<file path="src/rtl/button_debounce_pulse_pkg.sv">
// Shared constants for the front-panel button debouncer: FSM state encoding and
// a small elaboration-time helper for checking the counter width.
package btn_pkg;

  localparam int STATE_W = 2;

  localparam logic [STATE_W-1:0] ST_IDLE         = 2'd0;
  localparam logic [STATE_W-1:0] ST_PRESS_WAIT   = 2'd1;
  localparam logic [STATE_W-1:0] ST_PRESSED      = 2'd2;
  localparam logic [STATE_W-1:0] ST_RELEASE_WAIT = 2'd3;

  function automatic int btn_max(input int a, input int b);
    return (a > b) ? a : b;
  endfunction

endpackage

</file>
<file path="src/rtl/button_debounce_pulse_if.sv">
// Button-side signal bundle: raw level in, toggle pulse and debounced level out,
// plus the FSM state for observation.
interface button_debounce_pulse_if;

  // Level-based, no handshake: Btn_Async may change at any time, and Pulse and
  // Stable are registered on the Clk posedge.
  logic                       Btn_Async;
  logic                       Pulse;
  logic                       Stable;
  logic [btn_pkg::STATE_W-1:0] dbg_state;

  modport master (output Btn_Async, input Pulse, input Stable, input dbg_state);
  modport slave  (input Btn_Async, output Pulse, output Stable, output dbg_state);

endinterface

</file>
<file path="src/rtl/button_debounce_pulse_sync_2ff.sv">
// Two-flop synchronizer for asynchronous board inputs; Q is the second stage.
module sync_2ff (
  input  logic Clk,
  input  logic Reset,
  input  logic D,
  output logic Q
);

  logic meta;

  always_ff @(posedge Clk) begin
    if (Reset) begin
      meta <= 1'b0;
      Q    <= 1'b0;
    end else begin
      meta <= D;
      Q    <= meta;
    end
  end

endmodule

</file>
<file path="src/rtl/button_debounce_pulse.sv">
// Debounces one push-button and emits a one-cycle toggle request per accepted press.
// Define BTN_AUTO_REPEAT_EN to add a periodic repeat Pulse while the button is held.
module button_debounce_pulse
  import btn_pkg::*;
#(
  parameter int DEBOUNCE_CYCLES = 16,
  parameter int CNT_W           = 5,
  parameter int REPEAT_CYCLES   = 24
) (
  input  logic                    Clk,
  input  logic                    Reset,
  button_debounce_pulse_if.slave  bus
);

  if (DEBOUNCE_CYCLES < 2 ||
      (2 ** CNT_W) < btn_max(DEBOUNCE_CYCLES, REPEAT_CYCLES)) begin : g_bad_cfg
    $error("button_debounce_pulse: DEBOUNCE_CYCLES/CNT_W/REPEAT_CYCLES inconsistent");
  end

  localparam logic [CNT_W-1:0] CNT_LAST = CNT_W'(DEBOUNCE_CYCLES - 1);
  localparam logic [CNT_W-1:0] CNT_ONE  = CNT_W'(1);

  logic               sync_in;
  logic [STATE_W-1:0] state, state_nxt;
  logic [CNT_W-1:0]   cnt, cnt_nxt;
  logic               pulse_q, pulse_nxt;
  logic               stable_q, stable_nxt;

`ifdef BTN_AUTO_REPEAT_EN
  localparam logic [CNT_W-1:0] RPT_LAST = CNT_W'(REPEAT_CYCLES - 1);
  logic [CNT_W-1:0] rcnt, rcnt_nxt;
`endif

  sync_2ff u_sync (
    .Clk   (Clk),
    .Reset (Reset),
    .D     (bus.Btn_Async),
    .Q     (sync_in)
  );

  // The counter is cleared on every state entry, so it tops out at CNT_LAST.
  always_comb begin
    state_nxt  = state;
    cnt_nxt    = cnt;
    pulse_nxt  = 1'b0;
    stable_nxt = stable_q;
`ifdef BTN_AUTO_REPEAT_EN
    rcnt_nxt   = rcnt;
`endif
    case (state)
      ST_IDLE: begin
        if (sync_in) begin
          state_nxt = ST_PRESS_WAIT;
          cnt_nxt   = '0;
        end
      end
      ST_PRESS_WAIT: begin
        if (!sync_in) begin
          state_nxt = ST_IDLE;
          cnt_nxt   = '0;
        end else if (cnt == CNT_LAST) begin
          state_nxt  = ST_PRESSED;
          cnt_nxt    = '0;
          pulse_nxt  = 1'b1;
          stable_nxt = 1'b1;
`ifdef BTN_AUTO_REPEAT_EN
          rcnt_nxt   = '0;
`endif
        end else begin
          cnt_nxt = cnt + CNT_ONE;
        end
      end
      ST_PRESSED: begin
        if (!sync_in) begin
          state_nxt = ST_RELEASE_WAIT;
          cnt_nxt   = '0;
`ifdef BTN_AUTO_REPEAT_EN
          rcnt_nxt  = '0;
`endif
        end else begin
`ifdef BTN_AUTO_REPEAT_EN
          if (rcnt == RPT_LAST) begin
            pulse_nxt = 1'b1;
            rcnt_nxt  = '0;
          end else begin
            rcnt_nxt = rcnt + CNT_ONE;
          end
`endif
        end
      end
      ST_RELEASE_WAIT: begin
        // A press seen here is release bounce (or a button held through reset):
        // return to PRESSED silently.
        if (sync_in) begin
          state_nxt  = ST_PRESSED;
          cnt_nxt    = '0;
          stable_nxt = 1'b1;
`ifdef BTN_AUTO_REPEAT_EN
          rcnt_nxt   = '0;
`endif
        end else if (cnt == CNT_LAST) begin
          state_nxt  = ST_IDLE;
          cnt_nxt    = '0;
          stable_nxt = 1'b0;
        end else begin
          cnt_nxt = cnt + CNT_ONE;
        end
      end
      default: begin
        state_nxt = ST_IDLE;
        cnt_nxt   = '0;
      end
    endcase
  end

  always_ff @(posedge Clk) begin
    if (Reset) begin
      state    <= ST_RELEASE_WAIT;
      cnt      <= '0;
      pulse_q  <= 1'b0;
      stable_q <= 1'b0;
    end else begin
      state    <= state_nxt;
      cnt      <= cnt_nxt;
      pulse_q  <= pulse_nxt;
      stable_q <= stable_nxt;
    end
  end

`ifdef BTN_AUTO_REPEAT_EN
  always_ff @(posedge Clk) begin
    if (Reset) begin
      rcnt <= '0;
    end else begin
      rcnt <= rcnt_nxt;
    end
  end
`endif

  assign bus.Pulse     = pulse_q;
  assign bus.Stable    = stable_q;
  assign bus.dbg_state = state;

endmodule

</file>
<file path="src/flat_wrapper.sv">
// flat-port wrapper written by rule: the top's interface ports become plain ports
module button_debounce_pulse_flat import btn_pkg::*;
#(
  parameter int DEBOUNCE_CYCLES = 16,
  parameter int CNT_W           = 5,
  parameter int REPEAT_CYCLES   = 24
)
  (Clk, Reset, bus_Btn_Async, bus_Pulse, bus_Stable, bus_dbg_state);
  button_debounce_pulse_if bus_i ();
  input  logic Clk;
  input  logic Reset;
  input wire logic [$bits(bus_i.Btn_Async)-1:0] bus_Btn_Async;
  output wire logic [$bits(bus_i.Pulse)-1:0] bus_Pulse;
  output wire logic [$bits(bus_i.Stable)-1:0] bus_Stable;
  output wire logic [$bits(bus_i.dbg_state)-1:0] bus_dbg_state;
  assign bus_i.Btn_Async = bus_Btn_Async;
  assign bus_Pulse = bus_i.Pulse;
  assign bus_Stable = bus_i.Stable;
  assign bus_dbg_state = bus_i.dbg_state;
  button_debounce_pulse #(.DEBOUNCE_CYCLES(DEBOUNCE_CYCLES), .CNT_W(CNT_W), .REPEAT_CYCLES(REPEAT_CYCLES)) u_core (.Clk(Clk), .Reset(Reset), .bus(bus_i));
endmodule
</file>
<file path="config.mk">
export PLATFORM = asap7
export DESIGN_NAME = button_debounce_pulse_flat
export DESIGN_NICKNAME = d
export VERILOG_FILES = /design/src/rtl/button_debounce_pulse_pkg.sv /design/src/rtl/button_debounce_pulse_if.sv /design/src/rtl/button_debounce_pulse_sync_2ff.sv /design/src/rtl/button_debounce_pulse.sv /design/src/flat_wrapper.sv
export SDC_FILE = /design/constraint.sdc
export NUM_CORES = 1
export LEC_CHECK = 0
export ABC_CLOCK_PERIOD_IN_PS = 240
export BUFFER_PORTS_ARGS = -buffer_cell BUFx2_ASAP7_75t_R
export CAP_MARGIN = 25
export CORE_MARGIN = 0.75
export CORE_UTILIZATION = 45
export CORNER = TC
export DETAILED_ROUTE_END_ITERATION = 8
export GPL_TIMING_DRIVEN = 0
export PLACE_DENSITY = 0.66
export SKIP_LAST_GASP = 1
export SLEW_MARGIN = 40
export SYNTH_ARGS = -nofsm -noshare
export SYNTH_HDL_FRONTEND = slang
export SYNTH_SLANG_ARGS = --single-unit
</file>
<file path="constraint.sdc">
# times in ps, capacitances in fF
create_clock -name Clk -period 240 [get_ports Clk]
set_input_delay 24 -clock Clk [delete_from_list [all_inputs] [get_ports Clk]]
set_output_delay 24 -clock Clk [all_outputs]
set_load 0.5 [all_outputs]
</file>
==> After elaboration in Yosys (flattened, before gate mapping) <==
Index checks and enable logic that the tools add are counted.
{ "classes": {"n_reduce_logical": 6, "order_cmp": 0, "bitwise": 2, "multipliers": 0, "n_addsub": 1, "muxes": 19, "eq_ne": 10, "div_mod_pow": 0, "shift": 0} }
{ "op_table": {"columns": ["operator", "n"], "rows": [
  ["two-way mux 5 bit", 5],
  ["case mux 5 bit (4 select lines)", 1],
  ["two-way mux 2 bit", 6],
  ["case mux 2 bit (4 select lines)", 1],
  ["AND reduction 4 bit", 2],
  ["!= test 2 bit, second input constant", 3],
  ["!= test 3 x 2 -> 1 bit, second input constant", 2],
  ["adder 5 x 1 -> 5 bit, second input constant", 1],
  ["equality test 5 x 4 -> 1 bit, second input constant", 1],
  ["two-way mux 1 bit", 5],
  ["equality test 2 bit, second input constant", 2],
  ["OR reduction 3 bit", 1],
  ["equality test 2 x 1 -> 1 bit, second input constant", 1],
  ["logical NOT 2 bit", 1],
  ["!= test 2 x 1 -> 1 bit, second input constant", 1],
  ["inverter 1 bit", 2],
  ["case mux 1 bit (2 select lines)", 1],
  ["AND reduction 2 bit", 1],
  ["nonzero test 2 bit", 1]
]} }
{ "totals": {"rom_bits": 0, "mem_bits_rw": 0, "register_bits": 11, "latchBits": 0, "n_memories": 0} }

==> Longest topological paths before layout <==
Gate-level depths: netlist of run 1.
{ "depth": {"ltp_word": 4, "depth_mapped": 4, "depth_no_buf": 4} }

==> By module <==
A second synthesis of run 1 with hierarchy kept.
{ "hier_totals": {"hier_cells": 67, "area_unflattened_um2": 8.588} }
{ "modules_own_cells": {"columns": ["module", "cells_each", "area_each_um2", "n_inst"], "rows": [
  ["button_debounce_pulse", 61, 7.669, 1],
  ["sync_2ff", 6, 0.919, 1]
]} }

==> Worst setup path before layout of run 1 <==
No wires, ideal clock.
{ "synth_timing": {"path_kind": "flip-flop to flip-flop", "from": "register u_core.cnt[1]", "to": "register u_core.pulse_q, in the netlist u_core.bus.Pulse", "path_stages_with_launch": 5, "slack_ps": 8.5, "arrival_time_ps": 215.9, "cell_sequence": "DFFHQNx1 OR3x1 OR4x2 OR4x2 INVx2"} }
{ "synth_via": {"elab_chain_cells": 2} }
{ "synth_rtl": {"columns": ["item", "line", "text"], "rows": [
  ["from (decl)", "button_debounce_pulse.sv:25", "logic [CNT_W-1:0] cnt, cnt_nxt;"],
  ["from (signal assigned)", "button_debounce_pulse.sv:124", "cnt <= cnt_nxt;"],
  ["equality test 5 x 4 -> 1 bit", "button_debounce_pulse.sv:61", "end else if (cnt == CNT_LAST) begin"],
  ["two-way mux 1 bit", "button_debounce_pulse.sv:61", null],
  ["to (signal assigned)", "button_debounce_pulse.sv:125", "pulse_q <= pulse_nxt;"],
  ["to (decl)", "button_debounce_pulse.sv:26", "logic pulse_q, pulse_nxt;"]
]} }
No other way between the ends.
A chain may end at the register's enable or synchronous reset.

==> Worst setup path after layout of run 1 <==
{ "layout_timing": {"from": "register u_core.cnt[2]", "to": "register u_core.pulse_q, in the netlist u_core.bus.Pulse"} }
The elaborated chain is that of the path after synthesis.

==> run summary, run 1 <==
* **outcome** complete, no violations
* **Worst Setup Path Type** register to register
* **achievable clock frequency** 4.32 GHz
* **number of top-level design ports** 7
* **post-synthesis cell type count** 19
* **Worst Hold Margin** 3.42 ps
* **number of fill cells in the layout** 85
* **hold-critical path depth** 2
* **register-to-register setup slack** 9 ps
* **final RePlAce weighted congestion** 0.488
* **Logic pwr share** 0.114
* **cell area after placement** 8.38 µm²
* **Clock H-tree levels** 1
* **routed via count** 481
* **pin count of the biggest net entering global routing** 9
* **Post-Route Setup TNS** 0 ps
* **Pwr per Cell Area** 11600 nW/µm²
* **worst setup slack after placement** 0.906 ps
* **Layout Nets** 74
* **Hold Path Sink** u_core.u_sync.Q
* **die span in y** 5.50 µm
* **number of instances resized during post-cts repair** 0
* **time the final worst path needs with I/O delays and setup** 231 ps
* **number of synthesized register bits** 11
* **fraction of power spent switching nets** 0.241
* **instance count after placement with tap cells included** 90
* **startpoint of the tightest hold check path** Reset
* **Pleak** 8.03 nW
* **data required time of the worst path** 270 ps
* **Post-Synthesis Cells** 57
* **average instance area after synthesis** 0.126 µm²
* **Internal Pwr Total** 0.0795 mW
* **net count after synthesis** 60
* **unrepaired setup endpoints after global routing** no
* **crit-path max FO** 6
* **drt first pass iters** 2
* **DR iter-0 viols** 10
* **ratio of cells with drive above 1 in the final layout** 0.400
* **startpoint of the worst register-to-register path** u_core.cnt[2]
* **Clock Skews** 2.09 ps
* **Final Max Tran Viols** 0
* **total of max-cap violations** 0
* **Area Overhead vs Synth** 25.1%
* **cell area after technology mapping** 7.20 µm²
* **clock transition time at the flip-flop clock pins of the worst setup and hold paths** 21 ps
* **overall routing resource usage** 0.0522
* **Arr. time, crit path** 261 ps
* **drc violations** 0
* **count of final hold-check violations** 0
* **final worst path period share** 0.964
* **synthesis warning total** 1
* **number of antenna cells inserted** 0
* **Routed WL per cell** 1.06 µm
* **TritonCTS clock tree** done
* **ANT nets after route** 0
* **maximum resistive drop on vdd** 0.00225 V
* **via density per instance** 4.91
* **Skew-Pair Late Insertion Delay** 40 ps
* **Post-Layout Inst Area** 9.01 µm²
* **type of the worst min-delay path** primary input to register
* **count of port buffers added during placement** 5
* **sequential share of the synthesized area** 0.445
* **Total Die Area** 30.3 µm²
* **critical path startpoint category** register
* **crit path capture type** register
* **remaining max-slew budget at the tightest pin** 0.829
* **vias in the first global route** 463
* **library cell with the largest summed area after synthesis** DFFHQNx1_ASAP7_75t_R
* **count of endpoints failing setup in the final report** 0
* **clock network power share** 0.335
* **Clk Tree Root Cell** BUFx2_ASAP7_75t_R
* **wire length of the first global-routing pass** 183 µm
* **Finished Layout Cells** 98
* **Register-to-Register Path Depth** 4
* **Die X-Extent** 5.50 µm
* **worst setup margin** 8.59 ps
* **GR Overflow Total** 0
* **Max Buffers Root-to-Sink** 2
* **worst reg2reg endpoint** u_core.bus.Pulse
* **share of power burned in registers** 0.550
* **placeable core area** 14.9 µm²
* **number of buffers inserted during clock tree synthesis** 3
* **half-perimeter wire length after placement** 71.4 µm
* **sink count of the clock tree** 11
* **leading post-synthesis cells by cell area** DFFHQNx1_ASAP7_75t_R (45%), OA21x2_ASAP7_75t_R (8.5%), INVx1_ASAP7_75t_R (6.1%), NOR2x1_ASAP7_75t_R (4.9%), AND3x1_ASAP7_75t_R (3.6%)
* **Slew @ Worst Pin** 54.7 ps
* **effective utilization at floorplan** 0.483
* **Rows** 14
* **switching pwr** 0.0252 mW
* **routed wire length** 104 µm
* **post-synth top area share** 0.445
-- cells by family after synthesis --
| group | count (synthesis) | synth area share |
|---|---|---|
| AO/OA/AOI/OAI | 14 | 0.215 |
| XOR/XNOR | 1 | 0.0223 |
| buffers and inverters | 13 | 0.0891 |
| flip-flops | 11 | 0.445 |
| AND/OR/NAND/NOR | 18 | 0.229 |
-- critical path, stage by stage (launching register included) --
cell,delay [ps]
DFFHQNx1_ASAP7_75t_R,62
OR3x1_ASAP7_75t_R,42
OR4x2_ASAP7_75t_R,58
OR4x2_ASAP7_75t_R,49
INVx2_ASAP7_75t_R,8
-- Yosys cell counts --
| master | n |
|---|---|
| DFFHQNx1_ASAP7_75t_R | 11 |
| INVx1_ASAP7_75t_R | 10 |
| OA21x2_ASAP7_75t_R | 6 |
| NOR2x1_ASAP7_75t_R | 4 |
| AND3x1_ASAP7_75t_R | 3 |
| NAND2x1_ASAP7_75t_R | 3 |
| OR3x1_ASAP7_75t_R | 3 |
| AO21x1_ASAP7_75t_R | 2 |
| AOI21x1_ASAP7_75t_R | 2 |
| BUFx2_ASAP7_75t_R | 2 |
| OAI21x1_ASAP7_75t_R | 2 |
| OR4x2_ASAP7_75t_R | 2 |
| AND2x2_ASAP7_75t_R | 1 |
| AOI211x1_ASAP7_75t_R | 1 |
| INVx2_ASAP7_75t_R | 1 |
| OA211x2_ASAP7_75t_R | 1 |
| OR2x2_ASAP7_75t_R | 1 |
| OR4x1_ASAP7_75t_R | 1 |
| XNOR2x2_ASAP7_75t_R | 1 |
-- placed cells by master, fill, tap and decap left out --
cell type and instances:
AND2x2_ASAP7_75t_R 1, OR2x2_ASAP7_75t_R 1, AO21x1_ASAP7_75t_R 2, XNOR2x2_ASAP7_75t_R 1, OR4x2_ASAP7_75t_R 2, AOI211x1_ASAP7_75t_R 1
NAND2x1_ASAP7_75t_R 3, OR3x1_ASAP7_75t_R 3, OAI21x1_ASAP7_75t_R 2, BUFx3_ASAP7_75t_R 3, BUFx2_ASAP7_75t_R 12, OA211x2_ASAP7_75t_R 1
AND3x1_ASAP7_75t_R 3, INVx1_ASAP7_75t_R 10, NOR2x1_ASAP7_75t_R 4, AOI21x1_ASAP7_75t_R 2, INVx2_ASAP7_75t_R 1, OR4x1_ASAP7_75t_R 1
OA21x2_ASAP7_75t_R 6, DFFHQNx1_ASAP7_75t_R 11
-- per-layer routing --
layer | vias to the layer above | global-route usage | part of all wire | routed length, µm
M7 | - | 0 | 0 | 0
M2 | 241 | 0.115 | 0.43 | 45
M6 | 0 | 0 | 0 | 0
M5 | 0 | 0.0341 | 0.038 | 4
M4 | 7 | 0.0238 | 0.067 | 7
M3 | 22 | 0.0874 | 0.45 | 47
M1 | 211 | - | - | -
-- state kept, by name, summed over array words and instances, names as in the netlist --
signal / count
u_core.bus.Pulse: 1
u_core.bus.Stable: 1
u_core.bus.dbg_state: 2
u_core.cnt: 5
u_core.u_sync.Q: 1
u_core.u_sync.meta: 1
-- power groups by stage --
stage / logic, mW / registers [mW] / clock network [mW]
after floorplan: 0.00860 / 0.0600 / 0
after global placement: 0.00994 / 0.0601 / 0
after detailed placement: 0.00993 / 0.0602 / 0
after CTS: 0.0110 / 0.0577 / 0.0354
after global routing: 0.0126 / 0.0577 / 0.0376
final: 0.0120 / 0.0576 / 0.0351
-- timing repair --
item,4_1_cts,5_1_grt
endpoints found under the hold margin,0,1
pin swaps,0,1
hold buffers,0,1
setup endpoints to repair,1,1
setup buffers,1,2
-- final cells by class --
type / instances / area [µm²] / area share
multi-input combinational: 33 / 3.35 / 0.372
sequential: 11 / 3.21 / 0.356
tap: 28 / 0.816 / 0.0906
timing repair buffer: 9 / 0.700 / 0.0777
inverter: 11 / 0.496 / 0.0550
clock buffer: 4 / 0.292 / 0.0324
buffer: 2 / 0.146 / 0.0162
-- metrics by stage --
step / power [mW] / util
final: 0.105 / 0.605
after global routing: 0.108 / 0.605
after CTS: 0.104 / 0.588
after detailed placement: 0.0701 / 0.563
after global placement: 0.0701 / 0.563
after floorplan: 0.0686 / -
-- how the worst max path moves through the flow --
stage                       end  slack [ps]     startpoint
3_3_place_gp   u_core.bus.Pulse           2  u_core.cnt[1]
4_1_cts        u_core.bus.Pulse           4  u_core.cnt[0]
6_report       u_core.bus.Pulse           9  u_core.cnt[2]
3_5_place_dp   u_core.bus.Pulse         0.9  u_core.cnt[1]
5_1_grt        u_core.bus.Pulse           2  u_core.cnt[2]
2_1_floorplan  u_core.bus.Pulse           8  u_core.cnt[1]
Note: power is estimated with default switching activity, not from simulation.
==> inputs of run 2 (changes only) <==
ABC_CLOCK_PERIOD_IN_PS = 290   (was 240)
clock period = 290 ps   (was 240 ps; I/O delays follow)
==> run summary, run 2 (synthesized netlist as in run 1, its figures left out) <==
* **Post-Layout Inst Area** 8.68 µm²
* **Pleak** 7.47 nW
* **clock transition time at the flip-flop clock pins of the worst setup and hold paths** 21 ps
* **Total Die Area** 30.3 µm²
* **Buf/Inv on CP** 1
* **overall routing resource usage** 0.0509
* **wire length of the first global-routing pass** 178 µm
* **drt first pass iters** 2
* **switching pwr** 0.0206 mW
* **pin count of the biggest net entering global routing** 9
* **Max Buffers Root-to-Sink** 2
* **number of buffers inserted during clock tree synthesis** 3
* **time the final worst path needs with I/O delays and setup** 240 ps
* **number of instances resized during post-cts repair** 0
* **Arr. time, crit path** 270 ps
* **highest-count cells in the layout ignoring fill and taps** BUFx2_ASAP7_75t_R (11), DFFHQNx1_ASAP7_75t_R (11), INVx1_ASAP7_75t_R (10)
* **TritonCTS clock tree** done
* **ratio of cells with drive above 1 in the final layout** 0.364
* **Post-CTS Hold Buffers** 0
* **count of endpoints failing setup in the final report** 0
* **crit-path max FO** 6
* **slowest CP cell** DFFHQNx1_ASAP7_75t_R
* **vias in the first global route** 453
* **count of final hold-check violations** 0
* **footprint of the flip-flops and latches** 3.21 µm²
* **unrepaired setup endpoints after global routing** no
* **Clock H-tree levels** 1
* **data required time of the worst path** 320 ps
* **share of power burned in registers** 0.563
* **critical path startpoint category** register
* **routed wire length** 100 µm
* **ANT nets after route** 0
* **outcome** complete, no violations
* **Worst path most repeated cell** OR4x2_ASAP7_75t_R
* **Finished Layout Cells** 94
* **final worst path period share** 0.829
* **sink count of the clock tree** 11
* **die span in y** 5.50 µm
* **Area Overhead vs Synth** 20.4%
* **area of the multi-input gates** 3.35 µm²
* **remaining max-slew budget at the tightest pin** 0.829
* **Rows** 14
* **fraction of power spent switching nets** 0.241
* **half-perimeter wire length after placement** 71.4 µm
* **Routed WL per cell** 1.06 µm
* **Post-Route Setup TNS** 0 ps
* **cell area after placement** 8.38 µm²
* **Pwr per Cell Area** 9830 nW/µm²
* **total of max-cap violations** 0
* **number of setup buffers added after CTS** 0
* **Worst Setup Path Type** register to register
* **instance count after placement with tap cells included** 90
* **clock network power share** 0.341
* **worst setup margin** 49.6 ps
* **Skew-Pair Late Insertion Delay** 40 ps
* **number of antenna cells inserted** 0
* **DR iter-0 viols** 11
* **final RePlAce weighted congestion** 0.488
* **type of the worst min-delay path** primary input to register
* **Clk Tree Root Cell** BUFx2_ASAP7_75t_R
* **Clock Skews** 2.11 ps
* **Final Max Tran Viols** 0
* **Internal Pwr Total** 0.0647 mW
* **drc violations** 0
* **Largest Register** u_core.cnt
* **Slew @ Worst Pin** 54.8 ps
* **routed via count** 474
* **placeable core area** 14.9 µm²
* **count of port buffers added during placement** 5
* **GR Overflow Total** 0
* **ordered cell list for the critical path** OR3x1 > OR4x2 > OR4x2 > INVx2
* **Worst Hold Margin** 5.60 ps
* **achievable clock frequency** 4.16 GHz
* **Layout Nets** 70
* **number of fill cells in the layout** 80
* **Logic pwr share** 0.096
* **crit path capture type** register
* **via density per instance** 5.04
* **maximum resistive drop on vdd** 0.00184 V
* **family with the most delay on the worst path** simple AND/OR/NAND/NOR gates
* **number of top-level design ports** 7
* **Die X-Extent** 5.50 µm
* **number of flip-flops under the largest register name** 5
* **effective utilization at floorplan** 0.483
* **worst setup slack after placement** 50.9 ps
* **Slowest Stage Delay on Critical Path** 67 ps
[run 2: cell count changes in the layout (fill, tap and decap cells not counted), sizes merged]
cell / delta
BUF: -4
[run 2: final cells by class]
cell class              instances  share of cell area
inverters                      11              0.0571
flip-flops and latches         11               0.370
well taps                      28              0.0941
clock buffers                   4              0.0336
repair buffers                  5              0.0420
plain buffers                   2              0.0168
multi-input cells              33               0.387
[run 2: per-stage QoR]
stage / util / total power, mW
finish: 0.582 / 0.0853
global placement: 0.563 / 0.0580
floorplan: - / 0.0568
global route: 0.582 / 0.0879
CTS: 0.582 / 0.0856
detailed placement: 0.563 / 0.0580
[run 2: path summary, 6_finish.rpt]
check,endpoint,slack (ps),depth (start not counted),startpoint
max,u_core.bus.Pulse,50,4,u_core.cnt[1]
min,u_core.u_sync.meta,6,2,bus_Btn_Async
max reg2reg,u_core.bus.Pulse,50,4,u_core.cnt[1]
min reg2reg,u_core.u_sync.Q,50,1,u_core.u_sync.meta
[run 2: worst register-to-register path: stages (launching register included)]
cell and delay (ps):
DFFHQNx1_ASAP7_75t_R 67, OR3x1_ASAP7_75t_R 46, OR4x2_ASAP7_75t_R 59, OR4x2_ASAP7_75t_R 50, INVx2_ASAP7_75t_R 8
[run 2: power groups by stage]
stage	logic, mW	clock network (mW)	registers, mW
after floorplan	0.00712	0	0.0497
after global placement	0.00823	0	0.0498
after detailed placement	0.00822	0	0.0498
after CTS	0.00826	0.0293	0.0481
after global routing	0.00868	0.0311	0.0481
final	0.00821	0.0290	0.0480
[run 2: routing by layer]
layer,routed length [µm],track usage,up-vias
M3,45,0.0839,24
M5,4,0.0341,0
M4,7,0.0238,7
M7,0,0,-
M2,42,0.112,240
M1,-,-,203
M6,0,0,0
